**config.mk**
```make
export PLATFORM = ihp-sg13g2
export DESIGN_NAME = pipeline_control_sequencer
export DESIGN_NICKNAME = d
export VERILOG_FILES = /design/src/rtl/pipeline_ctrl_pkg.sv /design/src/rtl/sat_counter.sv /design/src/rtl/pipeline_control_sequencer.sv
export SDC_FILE = /design/constraint.sdc
export NUM_CORES = 1
export LEC_CHECK = 0
export BUFFER_PORTS_ARGS = -buffer_cell sg13g2_buf_2
export CORE_ASPECT_RATIO = 1.1
export CORE_MARGIN = 24
export CORE_UTILIZATION = 30
export DETAILED_ROUTE_END_ITERATION = 16
export REMOVE_ABC_BUFFERS = 1
export SYNTH_ARGS = -nofsm -noshare
export SYNTH_HDL_FRONTEND = slang
export SYNTH_HIERARCHICAL = 1
export SYNTH_SLANG_ARGS = --single-unit
```
**constraint.sdc**
```tcl
create_clock -name i_clk -period 4 [get_ports i_clk]
set_input_delay 0 -clock i_clk [delete_from_list [all_inputs] [get_ports i_clk]]
set_output_delay 0 -clock i_clk [all_outputs]
set_load 0.1 [all_outputs]
```
**src/rtl/pipeline_ctrl_pkg.sv**
```systemverilog
`default_nettype none
// ============================================================================
// Module      : pipeline_ctrl_pkg
// Description : Shared definitions for the pipeline control sequencer:
//               sequencer state encoding, default parameter values and the
//               packed control-word type with its canonical patterns.
// Ports       : none (package)
// Revision    : 1.0 - initial release
// ============================================================================
package pipeline_ctrl_pkg;

   localparam int DEF_CNT_W       = 16;
   localparam int DEF_MEM_TIMEOUT = 64;
   localparam int WAIT_CNT_W      = 8;

   typedef enum logic [1:0] {
      ST_RUN         = 2'd0,
      ST_MEM_WAIT    = 2'd1,
      ST_MULDIV_WAIT = 2'd2,
      ST_HALT        = 2'd3
   } state_t;

   typedef struct packed {
      logic pc_write;
      logic if_id_write;
      logic id_ex_write;
      logic ex_mem_write;
      logic if_id_flush;
      logic id_ex_bubble;
      logic ex_mem_bubble;
   } ctrl_t;

   // Normal flow: every register advances, nothing is squashed.
   function automatic ctrl_t ctrl_flow();
      ctrl_t c;
      c = '0;
      c.pc_write     = 1'b1;
      c.if_id_write  = 1'b1;
      c.id_ex_write  = 1'b1;
      c.ex_mem_write = 1'b1;
      return c;
   endfunction

   // Whole pipeline frozen in place.
   function automatic ctrl_t ctrl_freeze();
      return '0;
   endfunction

   // Front end held while EX is busy; EX/MEM keeps advancing but receives
   // a bubble so the stalled instruction does not retire twice.
   function automatic ctrl_t ctrl_muldiv_hold();
      ctrl_t c;
      c = '0;
      c.ex_mem_write  = 1'b1;
      c.ex_mem_bubble = 1'b1;
      return c;
   endfunction

endpackage
`default_nettype wire

```
**src/rtl/sat_counter.sv**
```systemverilog
`default_nettype none
// ============================================================================
// Module      : sat_counter
// Description : W-bit up counter that sticks at all-ones.
// Ports       : clk   - clock, rising edge
//               rst   - synchronous active-high reset (clears count)
//               inc   - increment request for this cycle
//               count - current count value
// Revision    : 1.0 - initial release
// ============================================================================
module sat_counter #(
   parameter int W = 16
)(
   input  logic         clk,
   input  logic         rst,
   input  logic         inc,
   output logic [W-1:0] count
);

   always_ff @(posedge clk) begin
      if (rst) begin
         count <= '0;
      end else if (inc && (count != {W{1'b1}})) begin
         count <= count + W'(1);
      end
   end

endmodule
`default_nettype wire

```
**src/rtl/pipeline_control_sequencer.sv**
```systemverilog
`default_nettype none
// ============================================================================
// Module      : pipeline_control_sequencer
// Description : Central stall/flush controller for a 5-stage pipeline.
//               Arbitrates memory stalls, taken branches, multi-cycle
//               mul/div and load-use hazards, and halts the core when the
//               data memory fails to respond within MEM_TIMEOUT cycles.
// Ports       : i_clk, i_rst                   - clock / sync active-high reset
//               i_load_use_hazard              - ID-stage load-use hazard
//               i_branch_taken                 - taken branch/jump from EX
//               i_dmem_req, i_dmem_ready       - MEM-stage handshake
//               i_muldiv_start, i_muldiv_done  - EX multi-cycle unit
//               o_pc_write .. o_ex_mem_write   - pipeline register enables
//               o_if_id_flush, o_id_ex_bubble,
//               o_ex_mem_bubble                - control-field squash
//               o_mem_timeout                  - sticky timeout flag
//               o_stall_cycles                 - saturating PC-stall count
//               o_busy                         - sequencer not in RUN
// Revision    : 1.0 - initial release
// ============================================================================
module pipeline_control_sequencer
   import pipeline_ctrl_pkg::*;
#(
   parameter int CNT_W       = DEF_CNT_W,
   parameter int MEM_TIMEOUT = DEF_MEM_TIMEOUT
)(
   input  logic             i_clk,
   input  logic             i_rst,
   input  logic             i_load_use_hazard,
   input  logic             i_branch_taken,
   input  logic             i_dmem_req,
   input  logic             i_dmem_ready,
   input  logic             i_muldiv_start,
   input  logic             i_muldiv_done,
   output logic             o_pc_write,
   output logic             o_if_id_write,
   output logic             o_id_ex_write,
   output logic             o_ex_mem_write,
   output logic             o_if_id_flush,
   output logic             o_id_ex_bubble,
   output logic             o_ex_mem_bubble,
   output logic             o_mem_timeout,
   output logic [CNT_W-1:0] o_stall_cycles,
   output logic             o_busy
);

   // Last wait_cnt value tolerated before giving up on the memory.
   localparam logic [WAIT_CNT_W-1:0] WAIT_LAST = WAIT_CNT_W'(MEM_TIMEOUT - 1);

   state_t                  state;
   state_t                  state_next;
   logic [WAIT_CNT_W-1:0]   wait_cnt;
   logic [WAIT_CNT_W-1:0]   wait_cnt_next;
   logic                    timeout_set;
   logic                    mem_timeout;
   logic                    busy;
   logic                    mem_stall;
   logic                    muldiv_stall;
   logic                    stall_inc;
   ctrl_t                   ctrl;

   assign mem_stall    = i_dmem_req && !i_dmem_ready;
   // A start that completes in the same cycle needs no wait at all.
   assign muldiv_stall = i_muldiv_start && !i_muldiv_done;

   // ------------------------------------------------------------------------
   // State register
   // ------------------------------------------------------------------------
   always_ff @(posedge i_clk) begin
      if (i_rst) begin
         state       <= ST_RUN;
         wait_cnt    <= '0;
         mem_timeout <= 1'b0;
      end else begin
         state    <= state_next;
         wait_cnt <= wait_cnt_next;
         if (timeout_set) begin
            mem_timeout <= 1'b1;
         end
      end
   end

   // ------------------------------------------------------------------------
   // Next-state and output decode
   // ------------------------------------------------------------------------
   always_comb begin
      state_next    = state;
      wait_cnt_next = wait_cnt;
      timeout_set   = 1'b0;
      ctrl          = ctrl_flow();
      busy          = (state != ST_RUN);

      case (state)
         ST_RUN: begin
            if (mem_stall) begin
               ctrl          = ctrl_freeze();
               state_next    = ST_MEM_WAIT;
               wait_cnt_next = '0;
            end else if (i_branch_taken) begin
               // Squash the two wrong-path instructions behind the branch.
               ctrl.if_id_flush  = 1'b1;
               ctrl.id_ex_bubble = 1'b1;
            end else if (muldiv_stall) begin
               ctrl       = ctrl_muldiv_hold();
               state_next = ST_MULDIV_WAIT;
            end else if (i_load_use_hazard) begin
               // Hold PC and IF/ID; insert one bubble into EX.
               ctrl.pc_write     = 1'b0;
               ctrl.if_id_write  = 1'b0;
               ctrl.id_ex_bubble = 1'b1;
            end
         end

         ST_MEM_WAIT: begin
            if (i_dmem_ready) begin
               state_next    = ST_RUN;
               wait_cnt_next = '0;
            end else begin
               ctrl          = ctrl_freeze();
               wait_cnt_next = wait_cnt + WAIT_CNT_W'(1);
               if (wait_cnt == WAIT_LAST) begin
                  state_next  = ST_HALT;
                  timeout_set = 1'b1;
               end
            end
         end

         ST_MULDIV_WAIT: begin
            if (i_muldiv_done) begin
               state_next = ST_RUN;
            end else begin
               ctrl = ctrl_muldiv_hold();
            end
         end

         ST_HALT: begin
            ctrl = ctrl_freeze();
         end

         default: begin
            ctrl       = ctrl_freeze();
            state_next = ST_RUN;
         end
      endcase

      // Reset forces every enable low and hides the busy indication.
      if (i_rst) begin
         ctrl = '0;
         busy = 1'b0;
      end
   end

   assign o_pc_write      = ctrl.pc_write;
   assign o_if_id_write   = ctrl.if_id_write;
   assign o_id_ex_write   = ctrl.id_ex_write;
   assign o_ex_mem_write  = ctrl.ex_mem_write;
   assign o_if_id_flush   = ctrl.if_id_flush;
   assign o_id_ex_bubble  = ctrl.id_ex_bubble;
   assign o_ex_mem_bubble = ctrl.ex_mem_bubble;
   assign o_busy          = busy;
   assign o_mem_timeout   = mem_timeout;

   // ------------------------------------------------------------------------
   // Stall-cycle statistics
   // ------------------------------------------------------------------------
   assign stall_inc = !ctrl.pc_write;

   sat_counter #(
      .W (CNT_W)
   ) u_stall_cnt (
      .clk   (i_clk),
      .rst   (i_rst),
      .inc   (stall_inc),
      .count (o_stall_cycles)
   );

endmodule
`default_nettype wire
```
==> results.md, run 1 <==
Setup path:
- Of all nets on the critical path, the largest fanout is 6.
- The cell class contributing the biggest share of worst-path delay is simple AND/OR/NAND/NOR gates.
- The type of the worst setup path is reg -> reg.
- Tracing the worst setup path back leads to its startpoint at state[1]$_SDFFE_PP0P_.
- The buffers plus inverters on the worst setup path is 1.
- The launch instance of the worst register-to-register path is state[1]$_SDFFE_PP0P_.
- Walking the worst path, the cells encountered are buf_1, or2_2, a221oi_1, a21oi_2, or2_1, nand2_1, nor3_2, nand3b_1, mux2_1.
- The endpoint type of the worst setup path is a register.
- The slowest stage of the critical path belongs to the cell dfrbpq_1.
- The reg2reg setup slack is 2.44 ns.
- The highest cell delay on the worst timing path is 0.21 ns.
- At the worst endpoint, the required time is 4.08 ns.
- STA classifies the critical path startpoint as a register.
- The data arrival time of the critical path is 1.64 ns.

Floorplanning:
- In this run the standard cell core region covers slightly above 0.009 mm^2.
- The initial utilization of the core area, before any placement, comes to 31.40%.
- Measured along the y axis, the die boundary spans 150.7 um.
- The width of the die is 141.3 um.
- For this floorplan the total number of well-tap instances is 0.
- The number of top-level design ports is 33.
- The floorplan step defined a die boundary enclosing ~0.021 mm^2.
- The floorplan has 26 rows.

Logic synthesis:
- The fraction of synthesized cell area in xor and xnor cells is 1.010%.
- The synthesized-area fraction occupied by and/or/nand/nor cells is a little under a third.
- The leading area contributor after synthesis is dfrbpq_1.
- A synthesized cell averages 15.45 um^2.
- The largest family of logic cells by synthesized area is simple AND/OR/NAND/NOR gates.
- The share of the synthesized area in the top cell type is between 40 and 50%.
- In this run, distinct cell masters in the synthesized netlist total 32.
- The share of synthesized area occupied by flip-flops and latches is 46.02%.
- Sorting the synthesized cells by area gives the leading types as dfrbpq_1 46%, a21oi_1 6.9%, o21ai_1 5.7%.
- Summing the areas of all compound-gate instances in the mapped netlist gives 14.96% of the synthesized area.
- The combined area of all synthesized cells is 0.002874 mm^2.
- The most frequent cell after synthesis is dfrbpq_1.
- In the synthesized netlist, the number of instances is approximately 190.
- The commonest cells after synthesis are 27 x dfrbpq_1, 22 x a21oi_1, 18 x o21ai_1, 14 x nor2_1, 13 x inv_1.
- Synthesis inferred 27 register bits.
- The most used flip-flop cell after synthesis is dfrbpq_1.
- During synthesis, Yosys emitted a total of 4 warnings.
- The portion of netlist area occupied by mux cells is 2.525%.

Cells and area:
- Cells fill 37.15% of the core in the end.
- The count of nets after finishing is between 200 and 300.
- Excluding fillers, the count of instances in the completed layout stands at 249.
- The area growth from synthesis to layout is 18.31%.
- The number of antenna diodes in the final layout is 0.
- The fraction of final layout cells with drive strength greater than 1 is 17.67%.

Clock network:
- The buffers inserted during post-CTS setup optimization is 0.
- The master cell of the clock root buffer is buf_4.
- For this design, the CTS-stage hold fixing added 0 buffers.
- The number of gates given a new drive strength after cts is 0.
- For the worst-skew pair, the clock arrives at the later sink with an insertion delay of around 0.20 ns.
- The maximum level of the CTS H-tree is 2.
- After clock tree synthesis, the clock-pin slew on the worst setup and hold paths is 0.05 ns.
- Counting along the longest clock path gives a buffer depth of 2.
- The clock tree from TritonCTS is built.
- The number of sinks on the clock net is 27.
- The number of buffers added by the clock tree synthesis step is 5.

Global routing:
- Global routing used 3.660% of the available tracks across all layers.
- Entering global routing, the biggest net connects 9 pins.
- The via count of the first global-routing pass was approximately 1400.
- The first global-routing pass estimated ~8.7 mm of wire.
- The number of antenna violations at the first check in global routing is 0.
- After global routing the overflow that remains totals 0.

Placed design:
- The worst slack after detailed placement is 2.474 ns.
- Buffers placed on the I/O ports in this run total 32.
- Detailed placement ended at an HPWL of roughly 4.4 mm.
- In this run, placement finished with an instance count of 243.
- The congestion estimate from routability-driven global placement came to approximately 0.48.

STA:
- The number of slew-limit violations in the final report is 0.
- Setup slack on the critical path of the routed design comes to between 2 and 2.5 ns.
- Measured against its own limit, the worst slew margin works out to 88.75%.
- The number of max-fanout violations in the final report is 0.
- The tightest hold margin is 0.09406 ns.
- Setup repair after global routing left no endpoint under its margin.
- The total setup violations reported at the end of the flow is 0.
- The clock skew after layout is between 0.004 and 0.005 ns.
- The highest attainable clock frequency is 0.6428 GHz.
- For the pin with the worst max-slew slack, the measured transition is 0.2820 ns.
- The total negative slack is 0 ns.
- Dividing the final minimum period by the clock period gives 38.89%.
- The time the worst path needs with I/O delays and setup is 1.556 ns.
- The number of hold violations in the final report was 0.

Drt:
- The detailed-route vias per instance is 5.771.
- Before antenna repair, the detailed router went through 4 iterations.
- In the routed design, unresolved DRC markers number 0.
- In this run, the number of DRC markers left after iteration 0 of detailed routing was 85.
- For this block, the routed nets add up to between 5 and 6 mm of wire.
- The detail route stage leaves a number of antenna-violating nets equal to 0.
- Dividing the detail-routed wire length by the instance count gives 21.72 um.
- The routed layout has 1437 vias.

Power:
- The reported leakage power is 368.1 nW.
- The total power per unit cell area is roughly 170 mW/mm^2.
- The worst ir drop on vdd is 1.384 mV.

Worst hold path:
- The startpoint identified for the worst hold timing path is i_muldiv_done.
- The type of the tightest min-delay check is in -> reg.

Run status:
- The run finished with clean final reports.

Job:
- The reported max-cap violation count is 0.
[worst paths after layout]
path,end,cells past startpoint
hold reg to reg,o_mem_timeout$_SDFFE_PP0P_,2
setup / recovery,u_stall_cnt/count[9]$_SDFFE_PP0P_,9
hold / removal,state[1]$_SDFFE_PP0P_,4
setup reg to reg,u_stall_cnt/count[9]$_SDFFE_PP0P_,9
[per-stage QoR]
step / instance area [um^2] / power [mW]
after detailed placement: 3322 / 0.4644
after CTS: 3400 / 0.5682
after global placement: 3322 / 0.4642
after floorplan: 2996 / 0.4431
final: 3400 / 0.5629
after global routing: 3400 / 0.5826
[placed cells by master (no fill, tap or decap), drive strengths merged, types with 5 or more instances in the layout]
cell type | netlist | routed
inv | 13 | 14
buf | 5 | 42
nor3 | 5 | 5
dfrbpq | 27 | 27
a21oi | 23 | 23
nand3 | 9 | 9
nor2b | 9 | 9
nor2 | 14 | 14
nand2 | 11 | 11
nand3b | 5 | 5
nand4 | 7 | 7
nor4 | 8 | 8
tiehi | 2 | 27
o21ai | 18 | 18
[registers in the layout (all words and copies together), names as in the netlist]
name / cells
u_stall_cnt/count: 16
wait_cnt: 8
state: 2
o_mem_timeout: 1
[worst min-delay path, delay by kind of cell]
kind	cells	cell delay (ns)
buffers and inverters	2	0.12
and+or+nand+nor	2	0.14
[routing by layer]
layer	global-route usage (%)	wire length (um)	share of wire, %
Metal4	0	72	1.3
Metal2	9.269	3007	56
Metal5	0	0	0
Metal3	5.795	2330	43
[cell type report]
type	instances	area, um^2
clock inverters	1	5.443
inverters	13	70.76
multi-input cells	139	1406
fillers	597	5752
repair buffers	37	326.6
clock buffers	5	72.58
flip-flops and latches	27	1323
tie cells	27	196.0
[report_power, final]
part	switching (mW)	internal, mW
clock network	0.0567	0.0470
registers	0.00478	0.371
logic	0.0630	0.0199
[kinds of logic (layout without fill, tap and decap cells)]
logic type / after synthesis / in the layout
XOR/XNOR: 2 / 2
other: 2 / 27
buffers and inverters: 18 / 56
AND/OR/NAND/NOR: 88 / 88
flip-flops: 27 / 27
AO/OA/AOI/OAI: 45 / 45
multiplexers: 4 / 4
No activity file was read; power rests on OpenSTA's default activity.
==> run 2: changes to the inputs <==
--- a/config.mk
+++ b/config.mk
@@ -5,6 +5,7 @@
 export SDC_FILE = /design/constraint.sdc
 export NUM_CORES = 1
 export LEC_CHECK = 0
+export ABC_AREA = 1
 export BUFFER_PORTS_ARGS = -buffer_cell sg13g2_buf_2
 export CORE_ASPECT_RATIO = 1.1
 export CORE_MARGIN = 24
==> constraint.sdc (replaced) <==
create_clock -name i_clk -period 1.5 [get_ports i_clk]
set_input_delay 0 -clock i_clk [delete_from_list [all_inputs] [get_ports i_clk]]
set_output_delay 0 -clock i_clk [all_outputs]
set_load 0.1 [all_outputs]
==> results.md, run 2 <==
Run status:
- The flow ran to the end, and the final reports show no timing, DRC or antenna violations.

Cells and area:
- Leaving out fill and tap cells, the most frequent cell in the layout is buf_2.
- The area taken by multi-input logic gates is 0.001375 mm^2.
- Counting flops per register, the top entry is u_stall_cnt/count.
- The largest registers in the layout are u_stall_cnt/count (16), wait_cnt (8), state (2).
- The fill cell total of the finished layout is 632.
- The final layout contains about 300 nets.
- The top cell types in the final layout, fill and taps aside, are 35 x buf_2, 31 x nand2_1, 27 x tiehi.
- The total inserted antenna cells is 0.
- The register with the most flip-flops in the layout has 16 of them.
- The fraction of final layout cells with drive strength greater than 1 is 26.10%.
- Across the whole layout, storage elements account for about 0.0013 mm^2.
- Compared with the post-synthesis result, the final layout area differs by 25.70%.
- The utilization of the core after routing is 39.65%.

Placed design:
- The final RePlAce weighted congestion is 0.5188.
- The post-DP HPWL is 4.423 mm.
- In this run the tool buffered the top-level ports with 32 buffer cells.
- Timing analysis after detailed placement gives a worst setup slack of -0.03451 ns.

STA:
- The clock arrives with approximately 0.0037 ns of skew.
- The number of slew-limit violations in the final report is 0.
- Setup slack closes at 0.01443 ns.
- Setup repair after global routing could not meet its margin everywhere.
- The tightest hold margin is 0.08542 ns.
- The normalized max-slew margin is 88.91%.
- The number of hold violations in the final report is 0.
- The number of max-fanout violations in the final report is 0.
- The final critical-path share of the clock period is 99.04%.
- At the pin with the least slew margin, the transition time is between 0.2 and 0.3 ns.
- Setup violations remaining at the end of the flow were counted as 0.
- Counting I/O delays and the setup requirement, the final critical path takes 1.486 ns.
- Derived from the worst setup path, the maximum achievable clock frequency is 0.6731 GHz.

Drt:
- For this run, the detailed router's first-pass iteration total came to 4.
- The first routing iteration left 64 violations.
- The detail route stage leaves a number of antenna-violating nets equal to 0.
- The final wirelength is 5.474 mm.
- The number of remaining DRC errors is 0.
- After detailed routing, the average wire length per cell comes to 18.56 um.
- The via count of the routed design is about 1500.
- The detailed-route vias per instance is 4.949.

Clock network:
- The master cell of the clock root buffer is buf_4.
- The number of buffers added by the clock tree synthesis step is 5.
- The later-pin clock latency in the skew report is 0.19 ns.
- The clock-pin slew reported for the worst setup and hold paths after clock tree synthesis is 0.05 ns.
- The maximum clock path buffer count is 2.
- Counting every sink on the clock net gives 27.
- TritonCTS built the clock tree.
- CTS built an H-tree with a depth of 2.

Logic synthesis:
- Yosys instantiated no cell more often than nand2_1.
- dfrbpq_1 takes more of the synthesized area than any other cell.
- Sorting the synthesized cells by area gives the leading types as dfrbpq_1 46%, nand2_1 8.8%, nor2_1 7.3%.
- During synthesis, Yosys emitted a total of 4 warnings.
- After synthesis, flip-flops and latches occupy between 40 and 50% of the total area.
- Summing every instance area after synthesis gives 0.002901 mm^2.
- In the synthesized netlist, the cells that appear most often are 35 x nand2_1, 29 x nor2_1, 27 x dfrbpq_1, 26 x inv_1, 19 x a21oi_1.
- The synthesized design contains 27 register bits.
- The average instance in the mapped netlist occupies 13.69 um^2.
- The distinct cell type count after synthesis is 24.
- For this run, the leading register cell type out of synthesis is dfrbpq_1.
- The share of the synthesized area in the top cell type is 45.59%.
- The cell count after synthesis is 212.

Global routing:
- The overall global routing resource usage is between 3 and 4%.
- After global routing the overflow that remains totals 0.
- The number of antenna violations at the first check in global routing was 0.
- The first global-routing pass estimated 8.452 mm of wire.
- The maximum number of pins on one net before global-route repair is 9.
- The via count of the first global-routing pass is ~1400.

Floorplanning:
- The number of top-level design ports is 33.
- The die covers ~0.021 mm^2.
- From bottom edge to top edge, the die measures 151.1 um.
- The area inside the core boundary is 0.009199 mm^2.
- The initial utilization of the core area, before any placement, comes to between 30% and 40%.
- The tap cell count is 0.
- The width of the die is 141.8 um.
- In this run the core area contains 26 standard-cell rows.

Setup path:
- The endpoint type of the worst setup path is a register.
- The critical path in this run is classified as reg -> reg.
- The endpoint required time on the critical path is 1.57 ns.
- STA puts the critical path data arrival time at between 1.5 and 2 ns.
- The maximum fanout encountered on the critical timing path is 8.
- The type of origin of the critical path is a register.

Power:
- The total power per unit cell area is 493.6 mW/mm^2.
- For this design the static power due to leakage is around 350 nW.
- Total power for the finished layout comes to 1.800 mW.
- IR analysis of the VDD net gives a maximum drop of roughly 4.6 mV.

Worst hold path:
- The type of the tightest min-delay check is in -> reg.

Job:
- The tool flagged a number of max-cap violations equal to 0.
-- run 2: cell types whose count changed after synthesis, moves of 4 or more --
cell / change
o21ai_1: -12
nand4_1: -5
nor3_1: +7
inv_1: +13
nor2_1: +15
nand2_2: +6
mux2_1: -4
nand2_1: +25
nand3b_1: -4
nor4_1: -6
and4_1: -4
nand3_1: +7
-- run 2: routing by layer --
metal	GRT usage [%]	wire (um)	vias to the layer above
Metal5	0	0	-
Metal4	0	119	0
Metal2	9.585	3197	605
Metal1	-	-	836
Metal3	5.343	2157	19
-- run 2: final cells by class --
cell class	instances	share of cell area, %
Timing Repair Buffer	56	13.33
Multi-Input combinational cell	149	37.71
Sequential cell	27	36.47
Clock inverter	1	0.1493
Clock buffer	5	1.990
Inverter	30	4.975
Tie cell	27	5.373
-- run 2: cell families (layout without fill, tap and decap cells) --
family	count (synthesis)	count (layout)	share of synthesized area (%)
AO/OA/AOI/OAI	25	25	7.817
XOR/XNOR	4	4	2.001
buffers and inverters	34	92	8.380
flip-flops	27	27	45.59
other	2	27	0.5003
AND/OR/NAND/NOR	120	120	35.71
-- run 2: worst paths after layout --
check / from / to / slack [ns] / cells after the start
hold reg to reg: o_mem_timeout$_SDFFE_PP0P_ / o_mem_timeout$_SDFFE_PP0P_ / 0.29 / 2
setup / recovery: u_stall_cnt/count[1]$_SDFFE_PP0P_ / u_stall_cnt/count[11]$_SDFFE_PP0P_ / 0.01 / 12
setup reg to reg: u_stall_cnt/count[1]$_SDFFE_PP0P_ / u_stall_cnt/count[11]$_SDFFE_PP0P_ / 0.01 / 12
hold / removal: i_dmem_ready / state[0]$_SDFFE_PP0P_ / 0.09 / 4
-- run 2: worst max-delay path, cell delays in order (launching register included) --
cell      delay, ns
dfrbpq_2       0.20
nand2_2        0.07
nor3_2         0.08
nand4_1        0.16
nor3_2         0.12
nand3_1        0.13
nor3_2         0.11
nand3_1        0.13
buf_2          0.12
nand2_2        0.04
buf_8          0.08
nand2_1        0.05
a21oi_1        0.06
-- run 2: timing repair --
action,4_1_cts,5_1_grt
setup buffers,3,10
hold buffers,0,0
pin swaps,1,4
endpoints found under the setup margin,7,16
resized for setup,4,18
-- run 2: per-stage QoR --
step,instance area (um^2),std cells,setup TNS (ns)
after floorplan,3014,233,-15.74
after global placement,3398,277,0
after detailed placement,3398,277,-0.1187
after CTS,3524,286,0
after global routing,3647,295,-0.8444
final,3647,295,0
-- run 2: power by group --
part | internal [mW] | total (mW) | switching [mW]
sequential | 1.02 | 1.04 | 0.0215
combinational | 0.121 | 0.483 | 0.362
clock | 0.125 | 0.273 | 0.148
==> run 3: changes to the inputs <==
--- a/config.mk
+++ b/config.mk
@@ -5,12 +5,12 @@
 export SDC_FILE = /design/constraint.sdc
 export NUM_CORES = 1
 export LEC_CHECK = 0
-export ABC_AREA = 1
 export BUFFER_PORTS_ARGS = -buffer_cell sg13g2_buf_2
 export CORE_ASPECT_RATIO = 1.1
 export CORE_MARGIN = 24
 export CORE_UTILIZATION = 30
 export DETAILED_ROUTE_END_ITERATION = 16
+export HOLD_SLACK_MARGIN = 0.08
 export REMOVE_ABC_BUFFERS = 1
 export SYNTH_ARGS = -nofsm -noshare
 export SYNTH_HDL_FRONTEND = slang
==> results.md, run 3 (synthesis gave the netlist of run 1 again) <==
Setup path:
- The worst register-to-register path begins at state[1]$_SDFFE_PP0P_.
- Across all register-to-register paths, the minimum setup slack is 0.10 ns.
- The number of cells traversed by the worst register-to-register path is 9.
- The worst setup path is launched from an input port.
- The endpoint type of the worst setup path is a register.
- Data on the critical path is required at its endpoint by between 1.5 and 2 ns.
- The data arrival time of the critical path is 1.50 ns.
- In this run the worst path has a maximum fanout of 5.
- The type of the worst setup path is in -> reg.
- The endpoint identified for the worst register-to-register timing path is u_stall_cnt/count[13]$_SDFFE_PP0P_.

Cells and area:
- The top cell types in the final layout, fill and taps aside, are 31 x buf_2, 27 x tiehi, 25 x dfrbpq_1.
- The utilization of the core after routing is 37.71%.
- The filler-free cell count of the finished design is 254.
- The most common library cell in the layout ignoring fill and taps is buf_2.
- Of the cells placed in the final design, the portion with a size suffix greater than 1 is between 10% and 20%.
- The largest registers in the layout are u_stall_cnt/count (16), wait_cnt (8), state (2).
- The register with the most flip-flops in the layout has 16 of them.
- The total inserted antenna cells is 0.
- More flip-flops sit in one register than any other, and that register is u_stall_cnt/count.
- The count of nets after finishing is 263.
- The fill cell total of the finished layout is slightly above 600.
- The synthesis-to-finish area growth is 20.08%.

Power:
- The reported leakage power is 365.1 nW.
- The worst ir drop on vdd is 3.559 mV.
- In this run the power spent charging and discharging nets is 0.3430 mW.
- Net switching is about 23% of the power.
- Combinational logic is responsible for 15.1% of the overall power.
- Registers are responsible for ~66% of the overall power.
- Dividing total power by cell area gives a power density of about 440 mW/mm^2.
- The cell-internal power is 1.175 mW.
- The portion of total power attributed to the clock network is 18.7%.

Floorplanning:
- The tap cell count is 0.
- The area of the die is 0.02129 mm^2.
- The initial core utilization is around a third.
- The die extent in y is 150.7 um.
- The initialized floorplan defines 26 standard-cell rows.
- The number of top-level design ports is 33.
- From left edge to right edge, the die measures 141.3 um.
- In this run the standard cell core region covers between 0.009 and 0.01 mm^2.

Run status:
- The flow ran to the end, and the final reports show no timing, DRC or antenna violations.

Drt:
- The via count of the routed design is 1467.
- The first-iteration detailed-routing DRC count is 129.
- The number of remaining DRC errors is 0.
- The detail route stage leaves a number of antenna-violating nets equal to 0.
- The routed length per instance is ~22 um.
- The detailed-route vias per instance is 5.776.
- The final wirelength is roughly 5.7 mm.
- The first detailed-routing pass ran for 4 iterations.

STA:
- The number of max-fanout violations in the final report is 0.
- The worst pin sits at a relative slew slack of 88.83%.
- The clock skew after layout is 0.003786 ns.
- Derived from the worst setup path, the maximum achievable clock frequency is 0.7068 GHz.
- The number of hold violations in the final report came to 0.
- The total setup violations reported at the end of the flow is 0.
- For the pin with the worst max-slew slack, the measured transition is 0.2801 ns.
- The time the worst path needs with I/O delays and setup is around 1.4 ns.
- The final critical-path share of the clock period is between 90% and 100%.
- The number of slew-limit violations in the final report is 0.

Placed design:
- The final RePlAce weighted congestion is 0.4748.
- The post-DP HPWL is 4.506 mm.
- During placement, the flow inserted port buffers numbering 32.
- After detailed placement, the design holds a cell count of ~240.

Global routing:
- The first global-routing pass estimated 8.647 mm of wire.
- The via count of the first global-routing pass is between 1000 and 1500.
- The sum of overflow across all layers after global routing is 0.
- The number of antenna violations at the first check in global routing was 0.
- Global routing consumed, over all layers together, about 3.7% of the routing resources.
- The maximum number of pins on one net before global-route repair is 9.

Clock network:
- The master cell of the clock root buffer is buf_4.
- The number of sinks on the clock net is 27.
- The clock tree from TritonCTS is built.
- The longest clock path from root to sink contains 2 buffers.
- CTS built an H-tree with a depth of 2.
- Clock-pin slew was measured on the worst setup and hold paths at 0.05 ns.
- The later-pin clock latency in the skew report is 0.20 ns.
- The number of buffers added by the clock tree synthesis step is 5.

Worst hold path:
- The terminating pin of the worst hold path is state[1]$_SDFFE_PP0P_.
- The tightest min-delay check is of the in -> reg type.
- Along the worst hold path, the cell count comes to 4.
- The startpoint of the most critical hold path is i_muldiv_done.

Job:
- The reported max-cap violation count is 0.
-- run 3: how the worst max path moves through the flow --
stage,slack (ns),end,startpoint,cells after the start
floorplan,-0.34,o_if_id_write,state[1]$_SDFFE_PP0P_,4
global placement,0.12,u_stall_cnt/count[9]$_SDFFE_PP0P_,state[1]$_SDFFE_PP0P_,8
detailed placement,0.10,u_stall_cnt/count[14]$_SDFFE_PP0P_,state[1]$_SDFFE_PP0P_,8
CTS,0.07,u_stall_cnt/count[14]$_SDFFE_PP0P_,state[1]$_SDFFE_PP0P_,8
global route,-0.02,u_stall_cnt/count[13]$_SDFFE_PP0P_,i_dmem_ready,10
finish,0.09,u_stall_cnt/count[13]$_SDFFE_PP0P_,i_dmem_ready,10
-- run 3: metal layers --
metal	track usage, %	vias to the layer above	routed length [um]
Metal1	-	795	-
Metal2	9.202	660	3194
Metal3	5.996	12	2393
Metal4	0	0	84
Metal5	0	-	0
-- run 3: worst max-delay path, cell delays in order --
cell and delay (ns):
dlygate4sd3_1 0.43, inv_1 0.07, a221oi_1 0.12, a21oi_2 0.10, or2_1 0.12, nand4_1 0.15, nor4_2 0.26, buf_1 0.13
o21ai_1 0.06, nor2b_1 0.05
-- run 3: power groups by stage --
stage	clock network, mW	logic (mW)	registers (mW)
after floorplan	0	0.137	1.04
after global placement	0	0.221	1.02
after detailed placement	0	0.221	1.02
after CTS	0.301	0.223	1.00
after global routing	0.330	0.246	1.00
final	0.284	0.230	1.00
-- run 3: what timing repair did --
| item | 4_1_cts | 5_1_grt |
|---|---|---|
| setup buffers | 0 | 5 |
| gates resized for setup | 0 | 3 |
| hold buffers | 1 | 0 |
| hold endpoints to repair | 1 | 0 |
| endpoints found under the setup margin | 0 | 11 |
-- run 3: cell type report --
| class | instances | area [um^2] | area share [%] |
|---|---|---|---|
| multi-input combinational | 139 | 1410 | 40.85 |
| sequential | 27 | 1326 | 38.43 |
| timing repair buffer | 42 | 370.1 | 10.73 |
| tie | 27 | 196.0 | 5.678 |
| clock buffer | 5 | 72.58 | 2.103 |
| inverter | 13 | 70.76 | 2.050 |
| clock inverter | 1 | 5.443 | 0.1577 |
-- run 3: metrics by stage --
step	hold slack (ns)	setup TNS, ns	cell area, um^2	total power, mW	setup WS, ns
2_1_floorplan	0.05272	-0.9836	2996	1.182	-0.3357
3_3_place_gp	0.2965	0	3322	1.238	0.1229
3_5_place_dp	0.2851	0	3322	1.238	0.1021
4_1_cts	0.08465	0	3417	1.526	0.07361
5_1_grt	0.1214	-0.03204	3451	1.580	-0.01755
6_report	0.09294	0	3451	1.518	0.08526
